===== config.mk =====
export PLATFORM = ihp-sg13g2
export DESIGN_NAME = mio_bus_flat
export DESIGN_NICKNAME = d
export VERILOG_FILES = /design/src/rtl/mio_pkg.sv /design/src/rtl/mio_bus_if.sv /design/src/rtl/mio_decode.sv /design/src/rtl/mio_bus.sv /design/src/flat_wrapper.sv
export SDC_FILE = /design/constraint.sdc
export NUM_CORES = 1
export LEC_CHECK = 0
export ABC_CLOCK_PERIOD_IN_PS = 2600
export BUFFER_PORTS_ARGS = -buffer_cell sg13g2_buf_4
export CAP_MARGIN = 20
export CORE_MARGIN = 20
export CORE_UTILIZATION = 40
export CTS_BUF_LIST = sg13g2_buf_4 sg13g2_buf_8 sg13g2_buf_16
export DETAILED_ROUTE_END_ITERATION = 16
export PLACE_DENSITY = 0.7
export REMOVE_ABC_BUFFERS = 1
export SETUP_SLACK_MARGIN = 0.5
export SLEW_MARGIN = 20
export SYNTH_ARGS = -nofsm -noshare
export SYNTH_HDL_FRONTEND = slang
export SYNTH_SLANG_ARGS = --single-unit
export TNS_END_PERCENT = 100

===== constraint.sdc =====
create_clock -name clk -period 2.6 [get_ports clk]
set_input_delay 0.13 -clock clk [delete_from_list [all_inputs] [get_ports clk]]
set_output_delay 0.13 -clock clk [all_outputs]
set_load 0.01 [all_outputs]

===== src/rtl/mio_pkg.sv =====
// rtl/mio_pkg.sv - shared FSM states, region codes and peripheral map for the memory/IO bus unit
package mio_pkg;

  typedef enum logic [1:0] {
    IDLE,
    RAM_WAIT,
    DONE
  } state_t;

  typedef enum logic [1:0] {
    RGN_RAM,
    RGN_LED_SW,
    RGN_CNT,
    RGN_UNMAPPED
  } region_t;

  localparam logic [31:0] IO_BASE_DEFAULT = 32'hF000_0000;
  localparam logic [31:0] LED_SW_OFS      = 32'h0000_0000;
  localparam logic [31:0] CNT_OFS         = 32'h0000_0004;

endpackage


===== src/rtl/mio_bus_if.sv =====
// rtl/mio_bus_if.sv - CPU-side request/response bundle between the controller and the bus unit
interface mio_bus_if;

  logic        mem_r;
  logic        mem_w;
  logic [31:0] addr_bus;
  logic [31:0] cpu_data2bus;
  logic [31:0] cpu_data4bus;
  logic        MIO_ready;
  logic        bus_err;

  modport master (
    output mem_r,
    output mem_w,
    output addr_bus,
    output cpu_data2bus,
    input  cpu_data4bus,
    input  MIO_ready,
    input  bus_err
  );

  modport slave (
    input  mem_r,
    input  mem_w,
    input  addr_bus,
    input  cpu_data2bus,
    output cpu_data4bus,
    output MIO_ready,
    output bus_err
  );

endinterface


===== src/rtl/mio_decode.sv =====
// rtl/mio_decode.sv - combinational byte address to region decoder (word granularity)
module mio_decode
  import mio_pkg::*;
#(
  parameter int          RAM_AW  = 10,
  parameter logic [31:0] IO_BASE = IO_BASE_DEFAULT
) (
  input  logic [31:0] addr,
  output region_t     region
);

  logic [31:0] word_addr;

  always_comb begin
    // Byte-lane bits are ignored: every access is a full word.
    word_addr = addr & ~32'h0000_0003;
    if (addr[31:RAM_AW+2] == '0) begin
      region = RGN_RAM;
    end else if (word_addr == IO_BASE + LED_SW_OFS) begin
      region = RGN_LED_SW;
    end else if (word_addr == IO_BASE + CNT_OFS) begin
      region = RGN_CNT;
    end else begin
      region = RGN_UNMAPPED;
    end
  end

endmodule


===== src/rtl/mio_bus.sv =====
// rtl/mio_bus.sv - memory/IO bus unit: RAM sequencing, LED/switch and counter peripherals, ready pulse
module mio_bus
  import mio_pkg::*;
#(
  parameter int          RAM_AW      = 10,
  parameter int          RAM_LATENCY = 2,
  parameter logic [31:0] IO_BASE     = IO_BASE_DEFAULT
) (
  input  logic              clk,
  input  logic              reset,
  mio_bus_if.slave          bus,
  output logic [RAM_AW-1:0] ram_addr,
  output logic [31:0]       ram_din,
  output logic              ram_we,
  input  logic [31:0]       ram_dout,
  input  logic [15:0]       sw_in,
  output logic [15:0]       led_out
);

  localparam logic [2:0] LAT = 3'(RAM_LATENCY);

  state_t      state;
  state_t      state_nxt;
  region_t     region;
  logic        req;
  logic        req_wr;
  logic        take_req;
  logic        ram_done;
  logic        lat_wr;
  logic [2:0]  wait_cnt;
  logic [31:0] counter;

  mio_decode #(
    .RAM_AW  (RAM_AW),
    .IO_BASE (IO_BASE)
  ) u_decode (
    .addr   (bus.addr_bus),
    .region (region)
  );

  // A simultaneous read and write strobe is serviced as a write.
  assign req    = bus.mem_r | bus.mem_w;
  assign req_wr = bus.mem_w;

  assign bus.MIO_ready = (state == DONE);

  always_ff @(posedge clk or posedge reset) begin
    if (reset) begin
      state <= IDLE;
    end else begin
      state <= state_nxt;
    end
  end

  always_comb begin
    state_nxt = state;
    take_req  = 1'b0;
    ram_done  = 1'b0;
    unique case (state)
      IDLE: begin
        if (req) begin
          take_req  = 1'b1;
          state_nxt = (region == RGN_RAM) ? RAM_WAIT : DONE;
        end
      end
      RAM_WAIT: begin
        if (wait_cnt == LAT) begin
          ram_done  = 1'b1;
          state_nxt = DONE;
        end
      end
      DONE: begin
        state_nxt = IDLE;
      end
      default: begin
        state_nxt = IDLE;
      end
    endcase
  end

  // RAM side: address/data are latched on acceptance, write strobe lasts one cycle.
  always_ff @(posedge clk or posedge reset) begin
    if (reset) begin
      ram_addr <= '0;
      ram_din  <= '0;
      ram_we   <= 1'b0;
      lat_wr   <= 1'b0;
      wait_cnt <= '0;
    end else begin
      ram_we <= 1'b0;
      if (take_req) begin
        lat_wr <= req_wr;
        if (region == RGN_RAM) begin
          ram_addr <= bus.addr_bus[RAM_AW+1:2];
          ram_din  <= bus.cpu_data2bus;
          ram_we   <= req_wr;
          wait_cnt <= 3'd1;
        end
      end else if (ram_done) begin
        wait_cnt <= '0;
      end else if (state == RAM_WAIT) begin
        wait_cnt <= wait_cnt + 3'd1;
      end
    end
  end

  // Read data register holds the last completed read; writes leave it alone.
  always_ff @(posedge clk or posedge reset) begin
    if (reset) begin
      bus.cpu_data4bus <= '0;
    end else if (ram_done && !lat_wr) begin
      bus.cpu_data4bus <= ram_dout;
    end else if (take_req && !req_wr) begin
      unique case (region)
        RGN_LED_SW:   bus.cpu_data4bus <= {16'h0000, sw_in};
        RGN_CNT:      bus.cpu_data4bus <= counter;
        RGN_UNMAPPED: bus.cpu_data4bus <= '0;
        default:      bus.cpu_data4bus <= bus.cpu_data4bus;
      endcase
    end
  end

  always_ff @(posedge clk or posedge reset) begin
    if (reset) begin
      led_out <= '0;
    end else if (take_req && req_wr && region == RGN_LED_SW) begin
      led_out <= bus.cpu_data2bus[15:0];
    end
  end

  // A counter write replaces that cycle's increment.
  always_ff @(posedge clk or posedge reset) begin
    if (reset) begin
      counter <= '0;
    end else if (take_req && req_wr && region == RGN_CNT) begin
      counter <= bus.cpu_data2bus;
    end else begin
      counter <= counter + 32'd1;
    end
  end

  always_ff @(posedge clk or posedge reset) begin
    if (reset) begin
      bus.bus_err <= 1'b0;
    end else if (take_req && ((bus.mem_r && bus.mem_w) || region == RGN_UNMAPPED)) begin
      bus.bus_err <= 1'b1;
    end
  end

endmodule


===== src/flat_wrapper.sv =====
// flat-port wrapper written by rule: the top's interface ports become plain ports
module mio_bus_flat import mio_pkg::*;
#(
  parameter int          RAM_AW      = 10,
  parameter int          RAM_LATENCY = 2,
  parameter logic [31:0] IO_BASE     = IO_BASE_DEFAULT
)
  (clk, reset, ram_addr, ram_din, ram_we, ram_dout, sw_in, led_out, bus_mem_r, bus_mem_w, bus_addr_bus, bus_cpu_data2bus, bus_cpu_data4bus, bus_MIO_ready, bus_bus_err);
  mio_bus_if bus_i ();
  input  logic clk;
  input  logic reset;
  output logic [RAM_AW-1:0] ram_addr;
  output logic [31:0] ram_din;
  output logic ram_we;
  input  logic [31:0] ram_dout;
  input  logic [15:0] sw_in;
  output logic [15:0] led_out;
  input wire logic [$bits(bus_i.mem_r)-1:0] bus_mem_r;
  input wire logic [$bits(bus_i.mem_w)-1:0] bus_mem_w;
  input wire logic [$bits(bus_i.addr_bus)-1:0] bus_addr_bus;
  input wire logic [$bits(bus_i.cpu_data2bus)-1:0] bus_cpu_data2bus;
  output wire logic [$bits(bus_i.cpu_data4bus)-1:0] bus_cpu_data4bus;
  output wire logic [$bits(bus_i.MIO_ready)-1:0] bus_MIO_ready;
  output wire logic [$bits(bus_i.bus_err)-1:0] bus_bus_err;
  assign bus_i.mem_r = bus_mem_r;
  assign bus_i.mem_w = bus_mem_w;
  assign bus_i.addr_bus = bus_addr_bus;
  assign bus_i.cpu_data2bus = bus_cpu_data2bus;
  assign bus_cpu_data4bus = bus_i.cpu_data4bus;
  assign bus_MIO_ready = bus_i.MIO_ready;
  assign bus_bus_err = bus_i.bus_err;
  mio_bus #(.RAM_AW(RAM_AW), .RAM_LATENCY(RAM_LATENCY), .IO_BASE(IO_BASE)) u_core (.clk(clk), .reset(reset), .bus(bus_i), .ram_addr(ram_addr), .ram_din(ram_din), .ram_we(ram_we), .ram_dout(ram_dout), .sw_in(sw_in), .led_out(led_out));
endmodule

After elaboration in Yosys (flattened, before gate mapping)
Cells that the tools add are included.

storage, ports and cells
  bits in registers = 130
  bits in latches = 0
  memory bits (writable) = 0
  bits in read-only memories = 0
  input port bits = 116
  logic and storage cells = 65
  memories = 0

operators by class
  add/sub/neg operators = 2
  multipliers = 0
  div/mod/pow operators = 0
  order comparisons = 0
  equality and inequality tests = 11
  shifts and indexed selects = 0
  muxes and demuxes = 21
  bitwise logic cells = 1
  reductions and logical operators = 20

operator list
  cell                   count
  $mux 32                3
  $pmux 32 s3            1
  $eq 30x30->1 const B   2
  $add 32x1->32 const B  1
  $logic_not 20->1       1
  $mux 3                 4
  $mux 2                 5
  $reduce_and 2->1       4
  $logic_and 1x1->1      7
  $mux 1                 7
  $eq 2x2->1 const B     3
  $eq 2x1->1 const B     2
  $logic_not 2->1        2
  $ne 2x1->1 const B     2
  $pmux 2 s2             1
  $reduce_bool 4->1      1
  $add 3x1->3 const B    1
  $eq 3x2->1 const B     1
  $reduce_bool 3->1      1
  $logic_not 1->1        2
  $ne 2x2->1 const B     1
  $reduce_bool 2->1      1
  $logic_or 1x1->1       1
  $or 1x1->1             1

Logic depth before layout (Yosys ltp)
Gate-level depths: netlist of the first run.

  depth in word-level cells = 8
  depth in mapped cells = 9
  mapped depth without buffers = 5

Modules after synthesis
Synthesis of the first run repeated with hierarchy kept, for this count alone.

second synthesis, totals
  cell total of the unflattened synthesis = 547
  area total of the unflattened synthesis = 11143.4 um^2

modules (own cells, without submodules)
  module      instances  cells each  area an instance (um^2)
  mio_bus     1          532         10962.0
  mio_decode  1          15          181.4

Worst setup path before layout of the first run
OpenSTA, ideal clock, no wires.

  path kind = input -> register
  start = in bus_addr_bus[14]
  end = reg u_core.ram_addr[8]
  arrival time = 1.093 ns
  required time = 2.478 ns
  path slack = 1.386 ns
  stages on the path = 8
  path buffers = 3
  cells stage by stage = nor4_2 > and4_1 > buf_4 > nand2_1 > nor2_1 > buf_4 > buf_8 > mux2_1

on the way
  word-level cells in the longest chain between the ends = 6

ends and longest elaborated chain
  item                                 line                RTL
  start, declared                      flat_wrapper.sv:20  input wire logic [$bits(bus_i.addr_bus)-1:0] bus_addr_bus;
  $eq 30x30->1                         mio_decode.sv:21    end else if (word_addr == IO_BASE + CNT_OFS) begin
  $mux 1                               mio_decode.sv:21
  $mux 2                               mio_decode.sv:19    end else if (word_addr == IO_BASE + LED_SW_OFS) begin
  $mux 2 *                             mio_decode.sv:17    if (addr[31:RAM_AW+2] == '0) begin
  $logic_not 2->1 *                    mio_bus.sv:93       if (region == RGN_RAM) begin
  $reduce_and 2->1 (no source line) *  n/a
  end signal, assigned                 mio_bus.sv:94       ram_addr <= bus.addr_bus[RAM_AW+1:2];
  end, declared                        mio_bus.sv:12       output logic [RAM_AW-1:0] ram_addr,

Mark *: on every way between the ends. The rest lies on a longest branch, timed or not.
A chain may end at the register's enable or synchronous reset.

Worst setup path in the final report of the first run
  start = in bus_addr_bus[18]
  end = reg u_core.bus.cpu_data4bus[4] (netlist name)

on the way
  word-level cells in the longest chain between the ends = 8

ends and longest elaborated chain
  item                                             line              RTL
  $eq 30x30->1                                     mio_decode.sv:21
  $mux 1                                           mio_decode.sv:21
  $mux 2                                           mio_decode.sv:19
  $mux 2 *                                         mio_decode.sv:17
  $eq 2x2->1 / $eq 2x1->1 (equally long branches)  mio_bus.sv:114    unique case (region)
  $pmux 32 s3                                      mio_bus.sv:114
  $mux 32                                          mio_bus.sv:113    end else if (take_req && !req_wr) begin
  $mux 32                                          mio_bus.sv:111    end else if (ram_done && !lat_wr) begin

Mark *: on every way between the ends. The rest lies on a longest branch, timed or not. The select of a mux whose other input is x is not followed.

==> impl_results.md, run 1 <==
* Status: finished with violations
* Failing checks: fanout limit
* Max rail drop VDD at roughly 3.5 mV
* Setup violators final at 0
* Grt ovf at 0
* Setup WS pre-CTS at 614 ps
* Die height at 210 um
* Leakage at 0.844 uW
* Placed instance count at between 800 and 900
* Sw frac at between 10% and 20%
* CTS Buf Count at 49
* Fmax at about 520 MHz
* Worst EP arrival at ~2200 ps
* Final worst path period share at about three quarters
* DR pass1 iterations at 4
* Clock buffer depth at 3
* Hold_ws at 56.4 ps
* Die area at 44,100 um2
* Switching Power at a little over 900 uW
* Yosys reg bits at 130
* Metal2 WL at 16,800 um
* Netlist cell types at 30
* Avg Inst Size Synth at between 15 and 20 um2
* Routed length on Metal4 at ~550 um
* Worst setup EP type: flip-flop
* Setup tns final at 0 ps
* Largest net degree at the start of global routing at 17
* Antenna violations before repair at 0
* Clk pwr share at between 40% and 50%
* Register area share after synthesis at between 50 and 60%
* Placeable Area at roughly 28,000 um2
* Crit Path Max Fanout at 8
* Final Critical Period at approximately 1900 ps
* Starting Density at just over 40%
* Required time at the worst-slack endpoint at roughly 2900 ps
* Worst-Margin Slew at ~440 ps
* DRC errors left at 0
* Vias per inst at 5.97
* Synthesized area at 11,600 um2
* Int Power at between 4000 and 5000 uW
* Fin cells at 957
* Total GRT Usage at 9.31%
* Crit path cell chain: buf_4 -> nor4_2 -> nand4_1 -> o21ai_1 -> buf_1 -> a21oi_1 -> a221oi_1 -> dlygate4sd3_1
* Routability Congestion at a little over 0.6
* Sequential Power Share at roughly 48%
* Crit-path slowest cell: o21ai_1
* Vias in the first global route at roughly 6,300
* Layout area overhead at 51.7%
* I/O pin count at around 210
* Max-slew violation count at 0
* Fillers at about 1,300
* WL per Instance at around 32 um
* Worst Skew at around 8.9 ps
* Initial drt markers at 270
* Worst R2R Path Depth at 8
* Hold WC Path Type: in -> reg
* Antenna diode count at 0
* Fin util at 62.3%
* Final nets at around 1,100
* Die width at 210 um
* Tap cells at 0
* Cell row count at 44
* Setup CP Type: in -> reg
* Worst-path clk slew at roughly 30 ps
* Power density cells at around 330 nW/um2
* Dpl hpwl at ~23,000 um
* Combinational power share at under 10%
* Worst rel slew slack at 82.5%
* Share of post-route cells with drive strength above 1 at 28.7%
* Routed wire length at ~30,000 um
* Hold Violations, Final at 0
* Critical path launch point type: primary input
* CP max stage delay at 470 ps
* Post-CTS sizing at 0
* Worst skew pair latency at 370 ps
* Metal3 WL at between 10,000 and 15,000 um
* CTS tree: built
* Clock H-tree levels at 5
* Antenna-violating nets left at 0
* Hold path cells at 3
* Yosys Warn Count at 1
* Root Buffer: buf_8
* Max-fanout violation count at 1
* RSZ-0062 raised after global routing: false
* Cell count after synthesis at 581
* Final Worst Setup Slack at between 600 and 700 ps
* Via count at 5,710
* First-pass GRT wire length at roughly 47,000 um
* Max_cap viols at 0
* Port-buffer cells at 206
* CTS Sinks at 130
-- final cells by class --
class | count | area, um2 | share of cell area, %
repair buffers | 371 | 5040 | 28.7
flip-flops and latches | 130 | 6370 | 36.3
inverters | 21 | 114 | 0.652
multi-input cells | 384 | 4510 | 25.7
clock buffers | 49 | 1500 | 8.57
clock inverters | 2 | 10.9 | 0.0621
-- cells by family (layout without fill, tap and decap cells) --
kind of cell	count (synthesis)	after routing	synth area share, %
XOR/XNOR	32	32	4.02
flip-flops	130	130	55.1
AND/OR/NAND/NOR	184	184	14.7
buffers and inverters	67	443	5.99
AO/OA/AOI/OAI	102	102	9.84
multiplexers	66	66	10.4
-- cells in the final DEF (no fill, tap or decap), drive strengths merged --
cell	n
a21oi	59
a221oi	33
and2	26
and3	2
and4	8
buf	329
dfrbpq	130
dlygate4sd3	91
inv	23
mux2	66
nand2	13
nand2b	1
nand3	27
nand4	15
nor2	66
nor2b	5
nor3	3
nor4	12
o21ai	10
or2	4
or4	2
xnor2	7
xor2	25
-- power by group through the flow --
stage	Sequential, uW	Combinational (uW)	Clock (uW)
floorplan	2810	80.5	0
global placement	2790	296	0
global route	2770	469	2680
finish	2770	439	2560
detailed placement	2790	304	0
CTS	2770	435	2580
-- routing by layer --
metal,GRT usage (%),share of wire (%),up-vias
Metal1,-,-,2935
Metal3,14.4,43,91
Metal4,0.260,1.8,0
Metal5,0,0,-
Metal2,23.6,55,2684
-- stage by stage --
stage | total power (uW) | instance area, um2
global route | 5930 | 17500
detailed placement | 3090 | 14500
global placement | 3090 | 14500
floorplan | 2890 | 11000
CTS | 5790 | 17500
finish | 5770 | 17500
-- synth_stat cells (all sizes together) --
cell type	instances	share of area, %
nor2b	5	0.39
nand2	13	0.85
xor2	25	3.1
and2	26	2.0
nor4	12	1.6
a21oi	59	4.9
buf	46	5.0
nor3	3	0.30
nand4	15	1.4
mux2	66	10
or4	2	0.25
nand2b	1	0.078
dfrbpq	130	55
or2	4	0.31
xnor2	7	0.88
and4	8	1.0
inv	21	0.99
a221oi	33	4.1
o21ai	10	0.78
nor2	66	4.2
nand3	27	2.1
and3	2	0.22
-- sequential cells by signal, indices dropped and copies added, names as in the netlist --
signal / flops
u_core.led_out: 16
u_core.counter: 32
u_core.ram_addr: 10
u_core.wait_cnt: 3
u_core.bus.cpu_data4bus: 32
u_core.lat_wr: 1
u_core.state: 2
u_core.ram_we: 1
u_core.bus.bus_err: 1
u_core.ram_din: 32
-- path summary, 6_finish.rpt --
kind	from	end	slack, ps
max	bus_addr_bus[18]	u_core.bus.cpu_data4bus[4]	690
min	bus_mem_r	u_core.bus.bus_err	60
max reg2reg	u_core.state[0]	u_core.bus.cpu_data4bus[3]	750
min reg2reg	u_core.bus.bus_err	u_core.bus.bus_err	290
max in group asynchronous	reset	u_core.ram_din[23]	1640
min in group asynchronous	reset	u_core.ram_din[10]	220
-- worst max-delay path, delay by kind of cell --
family / cells / cell delay, ps
AND/OR/NAND/NOR: 2 / 540
buffers and inverters: 3 / 750
AO/OA/AOI/OAI: 3 / 730
-- timing repair --
item,in CTS,in global routing
endpoints found under the setup margin,0,6
hold buffers,91,0
setup buffers,0,2
endpoints found under the hold margin,124,0
(Power assumes the default switching activity.)
==> run 2: changes to the inputs <==
- ABC_CLOCK_PERIOD_IN_PS: 2600 -> 1900
- PLACE_DENSITY: 0.7 -> 0.68
- clock period: 2.6 -> 1.9 ns (I/O delays scaled with it)
==> run 2 against run 1 <==
Effect of this change: the run still ends with fanout limit unresolved; highest routed layer unchanged; die area unchanged; non-clock buffer count increased by 26; register-to-register slack got worse by 220 ps; via count increased by 3.1%; count of clock-buffer cells in the layout unchanged; flip-flop and latch count unchanged.
==> impl_results.md, run 2 (synthesis results as in run 1) <==
* DR pass1 iterations at 4 (unchanged)
* Total GRT Usage at 9.20% (-0.11 points)
* Critical path launch point type: primary input
* Grt ovf at 0 (unchanged)
* Power density cells at 438 nW/um2 (+33%)
* CTS tree: built
* Failing checks: fanout limit
* Worst-Margin Slew at 375 ps (-62.7 ps)
* Worst setup EP type: flip-flop
* Antenna-violating nets left at 0 (unchanged)
* Final worst path period share at between 70% and 80%
* Largest net degree at the start of global routing at 17 (unchanged)
* Worst Skew at 21.2 ps (+12.2 ps)
* Vias in the first global route at 6,274 (+0.064%)
* Routed wire length at 30,800 um (+1.0%)
* Port-buffer cells at 206 (unchanged)
* Routability Congestion at 0.612 (+0.46%)
* CP max stage delay at 370 ps (-100 ps)
* Max rail drop VDD at 8.15 mV (+130%)
* Required time at the worst-slack endpoint at 2160 ps (-690 ps)
* Clock H-tree levels at 5 (unchanged)
* First-pass GRT wire length at 46,000 um (-1.1%)
* Top flop regs: u_core.bus.cpu_data4bus: 32 flops, u_core.counter: 32 flops, u_core.ram_din: 32 flops
* Hold Violations, Final at 0 (unchanged)
* Dpl hpwl at 23,200 um (+1.0%)
* Clock buffer depth at 3 (unchanged)
* Root Buffer: buf_8
* Final Critical Period at between 1000 and 1500 ps
* Die height at 210 um (unchanged)
* Max-slew violation count at 0 (unchanged)
* Placeable Area at 28,200 um2 (unchanged)
* Starting Density at 41.0% (unchanged)
* Fmax at slightly above 700 MHz
* Vias per inst at 5.99 (+0.37%)
* Worst-path clk slew at 20 ps (about the same)
* CTS Buf Count at 49 (unchanged)
* Final Worst Setup Slack at 520 ps (-174 ps)
* Leakage at 0.839 uW (-0.67%)
* RSZ-0062 raised after global routing: true
* Die width at 210 um (unchanged)
* WL per Instance at 31.3 um (-1.6%)
* Layout area overhead at 55.1%
* Placed instance count at 818 (+0.62%)
* Share of post-route cells with drive strength above 1 at 31.9% (+3.2 points)
* Setup violators final at 0 (unchanged)
* Setup WS pre-CTS at 155 ps (-459 ps)
* Fin cells at 983 (+2.7%)
* Initial drt markers at 299 (+11%)
* Antenna diode count at 0 (unchanged)
* Crit-path slowest cell: or4_2
* Tap cells at 0 (unchanged)
* Status: finished with violations
* Cell row count at 44 (unchanged)
* Max-fanout violation count at 1 (unchanged)
* Total chip power at 7860 uW (+36%)
* Worst EP arrival at 1640 ps (-520 ps)
* Metal2 WL at 16,900 um (+0.26%)
* I/O pin count at 209 (unchanged)
* Antenna violations before repair at 0 (unchanged)
* CTS Sinks at 130 (unchanged)
* Die area at 44,100 um2 (unchanged)
* Setup CP Type: in -> reg
* Crit path cell chain: dlygate4sd3_1 -> buf_4 -> nor2b_1 -> nand4_1 -> or4_2 -> buf_8 -> buf_2 -> mux2_1
* Crit Path Max Fanout at 8 (unchanged)
* Routed length on Metal4 at 927 um (+67%)
* Final nets at 1,099 (+2.4%)
* Metal3 WL at 13,000 um (-0.80%)
* Via count at 5,887 (+3.1%)
* Max_cap viols at 0 (unchanged)
* Commonest non-fill, non-tap cell in the layout: buf_4
* Most frequent cells in the layout: buf_4, dfrbpq_1, dlygate4sd3_1
* DRC errors left at 0 (unchanged)
* Worst skew pair latency at 380 ps (about the same)
* Worst rel slew slack at 85.0% (+2.5 points)
* Hold WC Path Type: in -> reg
* Hold_ws at 104 ps (+47.1 ps)
==> run 2: cell count changes in the layout (fill, tap and decap cells not counted), moves of 2 or more <==
cell and delta:
nor4_1 -2, buf_2 +18, nor2_2 +3, buf_1 -5, buf_4 +6, dlygate4sd3_1 +4
buf_8 +3, nor2_1 -3, nor4_2 +2
==> run 2: where the power goes <==
part	switching [uW]	total (uW)	internal [uW]
Clock	1020	3510	2500
Sequential	30.7	3790	3760
Combinational	213	553	340
==> run 2: final timing paths <==
kind                                    start  slack (ps)  cells after the start                     endpoint
hold reg to reg            u_core.bus.bus_err         290                      2           u_core.bus.bus_err
min in group asynchronous               reset         130                      2   u_core.bus.cpu_data4bus[0]
hold / removal               bus_addr_bus[31]         100                      5           u_core.wait_cnt[2]
max in group asynchronous               reset        1140                      5  u_core.bus.cpu_data4bus[16]
setup reg to reg            u_core.counter[1]         530                      5           u_core.counter[31]
setup / recovery              bus_addr_bus[2]         520                      8           u_core.counter[31]
==> run 2: timing repair <==
action                                 CTS  global route
gates resized for setup                  5            24
setup buffers                            3            16
endpoints found under the hold margin  124             1
pin swaps                                2             8
setup endpoints to repair               40            96
hold buffers                            94             1
==> run 2: final cells by class <==
class | count | area (um2)
fill | 1273 | 10200
sequential | 130 | 6370
clock buffer | 49 | 1500
clock inverter | 2 | 10.9
timing repair buffer | 397 | 5390
inverter | 21 | 114
multi-input combinational | 384 | 4550
==> run 2: worst max-delay path: cells and delay by family <==
kind	cells	cell delay, ps
multiplexers	1	140
AND/OR/NAND/NOR	3	680
buffers and inverters	4	720
==> run 2: metrics by stage <==
stage / utilization, % / cell area [um2] / setup TNS, ps
3_5_place_dp: 51.8 / 14600 / 0
2_1_floorplan: - / 11000 / -124070
4_1_cts: 62.8 / 17700 / 0
6_report: 63.7 / 17900 / 0
5_1_grt: 63.7 / 17900 / 0
3_3_place_gp: 51.8 / 14600 / 0
==> run 2: layer usage <==
| metal | global-route usage [%] | part of all wire [%] |
|---|---|---|
| Metal3 | 14.1 | 42 |
| Metal2 | 23.7 | 55 |
| Metal5 | 0 | 0 |
| Metal4 | 0.0701 | 3.0 |
==> run 3: changes to the inputs <==
- ABC_CLOCK_PERIOD_IN_PS: 1900 -> 1400
- clock period: 1.9 -> 1.4 ns (I/O delays scaled with it)
==> run 3 against run 2 <==
Effect of this change: the flow still finishes with violations (fanout limit); count of clock-buffer cells in the layout did not move; utilization rose by 6.8 points; clock power rose by 35%; critical path depth fell by 1; first-iteration DRC count rose by 11%; flip-flop and latch count did not move; non-clock buffer count rose by 82; via count rose by 8.4%; combinational power rose by 55%; global-route usage rose by 0.76 points; critical path type is now reg -> reg; largest cell class is now non-clock buffers; largest power group unchanged.
==> impl_results.md, run 3 (synthesis results as in run 1) <==
* Total GRT Usage at 9.97% (+0.76 points)
* Initial drt markers at 333 (+11%)
* First-pass GRT wire length at 50,000 um (+8.5%)
* Metal2 WL at 19,000 um (+13%)
* Power density cells at 542 nW/um2 (+24%)
* Fmax at 823 MHz
* Failing checks: fanout limit
* Switching Power at 1730 uW (+37%)
* DR pass1 iterations at 6 (+2)
* Worst EP arrival at 1460 ps (-180 ps)
* Metal3 WL at 13,600 um (+4.7%)
* Via count at 6,382 (+8.4%)
* Hold WC Path Type: in -> reg
* Dpl hpwl at 24,000 um (+3.3%)
* Max_cap viols at 0 (unchanged)
* Starting Density at 41.0% (unchanged)
* Routed wire length at 33,900 um (+10%)
* CTS Buf Count at 49 (unchanged)
* Worst skew pair latency at 370 ps (about the same)
* Setup CP Type: reg -> reg
* Share of post-route cells with drive strength above 1 at 39.4% (+7.5 points)
* I/O pin count at 209 (unchanged)
* Antenna diode count at 0 (unchanged)
* Die width at 210 um (unchanged)
* Max-slew violation count at 0 (unchanged)
* Worst-path clk slew at 20 ps (about the same)
* Hold_ws at 78.5 ps (-25.0 ps)
* Worst setup EP type: flip-flop
* Grt ovf at 0 (unchanged)
* Int Power at 9030 uW (+37%)
* Dpl cell area at 15,100 um2 (+3.1%)
* Status: finished with violations
* Max-fanout violation count at 1 (unchanged)
* Commonest non-fill, non-tap cell in the layout: buf_4
* Crit Path Max Fanout at 5 (-3)
* DRC errors left at 0 (unchanged)
* Cell row count at 44 (unchanged)
* Max rail drop VDD at 7.29 mV (-11%)
* Critical path launch point type: flip-flop
* Worst Skew at 5.75 ps (-15.4 ps)
* Die height at 210 um (unchanged)
* Cell area after layout at 19,900 um2 (+11%)
* Tap cells at 0 (unchanged)
* Final worst path period share at 86.7%
* Required time at the worst-slack endpoint at 1650 ps (-510 ps)
* Combinational power share at 8.0% (+1.0 points)
* Die area at 44,100 um2 (unchanged)
* Sw frac at 16.1% (+0.018 points)
* RSZ-0062 raised after global routing: true
* Setup violators final at 0 (unchanged)
* Routability Congestion at 0.603 (-1.5%)
* Setup tns final at 0 ps (unchanged)
* Top flop regs: u_core.bus.cpu_data4bus: 32 flops, u_core.counter: 32 flops, u_core.ram_din: 32 flops
* Placed instance count at 844 (+3.2%)
* WL per Instance at 31.9 um (+1.8%)
* Clk pwr share at 44.1% (-0.6 points)
* Worst rel slew slack at 90.0% (+5.0 points)
* Hold Violations, Final at 0 (unchanged)
* Sequential Power Share at 47.9% (-0.3 points)
* Fin cells at 1,065 (+8.3%)
* Clock H-tree levels at 5 (unchanged)
* Vias in the first global route at 6,683 (+6.5%)
* Fin util at 70.5% (+6.8 points)
* Largest net degree at the start of global routing at 17 (unchanged)
* Root Buffer: buf_8
* Worst-Margin Slew at 250 ps (-125 ps)
* Layout area overhead at 71.7%
* Antenna violations before repair at 0 (unchanged)
* Routed length on Metal4 at 1330 um (+43%)
* Placeable Area at 28,200 um2 (unchanged)
* CTS tree: built
* Most frequent cells in the layout: buf_4, dfrbpq_1, dlygate4sd3_1
* Antenna-violating nets left at 0 (unchanged)
* Port-buffer cells at 206 (unchanged)
* Final Critical Period at roughly 1200 ps
* CTS Sinks at 130 (unchanged)
* Fillers at 1,141 (-10%)
* Clock buffer depth at 3 (unchanged)
* Final nets at 1,181 (+7.5%)
* Leakage at 0.766 uW (-8.7%)
* Vias per inst at 5.99 (about the same)
* Top layer in use: Metal4
## run 3: through the flow
step	setup slack [ps]	power [uW]
2_1_floorplan	-1100	5370
3_3_place_gp	-75.0	5760
3_5_place_dp	-77.8	5780
4_1_cts	195	10700
5_1_grt	121	11000
6_report	186	10800
## run 3: worst max-delay path, cell delays in order, from the launching register on
cell	delay [ps]
dfrbpq_1	210
and3_1	150
nand4_1	170
buf_2	150
buf_1	80
nor4_2	100
xor2_1	130
mux2_1	100
## run 3: routing by layer
metal / vias up / global-route usage, %
Metal5: - / 0
Metal4: 0 / 0.561
Metal3: 190 / 14.4
Metal2: 3034 / 26.3
Metal1: 3158 / -
## run 3: repair_timing
item / 4_1_cts / 5_1_grt
gates resized for setup: 126 / 43
hold endpoints to repair: 124 / 0
endpoints found under the setup margin: 125 / 130
setup buffers: 62 / 16
pin swaps: 69 / 35
hold buffers: 92 / 0
## run 3: power groups by stage
stage                     Combinational (uW)  Sequential [uW]  Clock, uW
after floorplan                          149             5220          0
after global placement                   581             5180          0
after detailed placement                 595             5180          0
after CTS                                822             5150       4780
after global routing                     911             5160       4970
final                                    856             5150       4750
## run 3: final timing paths
path / from / endpoint / slack (ps) / cells past startpoint
max reg2reg: u_core.counter[25] / u_core.counter[30] / 190 / 7
min in group asynchronous: reset / u_core.led_out[14] / 90 / 2
max in group asynchronous: reset / u_core.bus.cpu_data4bus[19] / 740 / 5
max: u_core.counter[25] / u_core.counter[30] / 190 / 7
min: bus_addr_bus[30] / u_core.ram_we / 80 / 5
min reg2reg: u_core.led_out[8] / u_core.led_out[8] / 320 / 1
## run 3: layout make-up
cell class	count	area (um2)	area share, %
clock buffers	49	1500	7.57
clock inverters	2	10.9	0.0548
inverters	21	114	0.576
multi-input cells	384	4680	23.6
flip-flops and latches	130	6400	32.2
repair buffers	479	7150	36.0
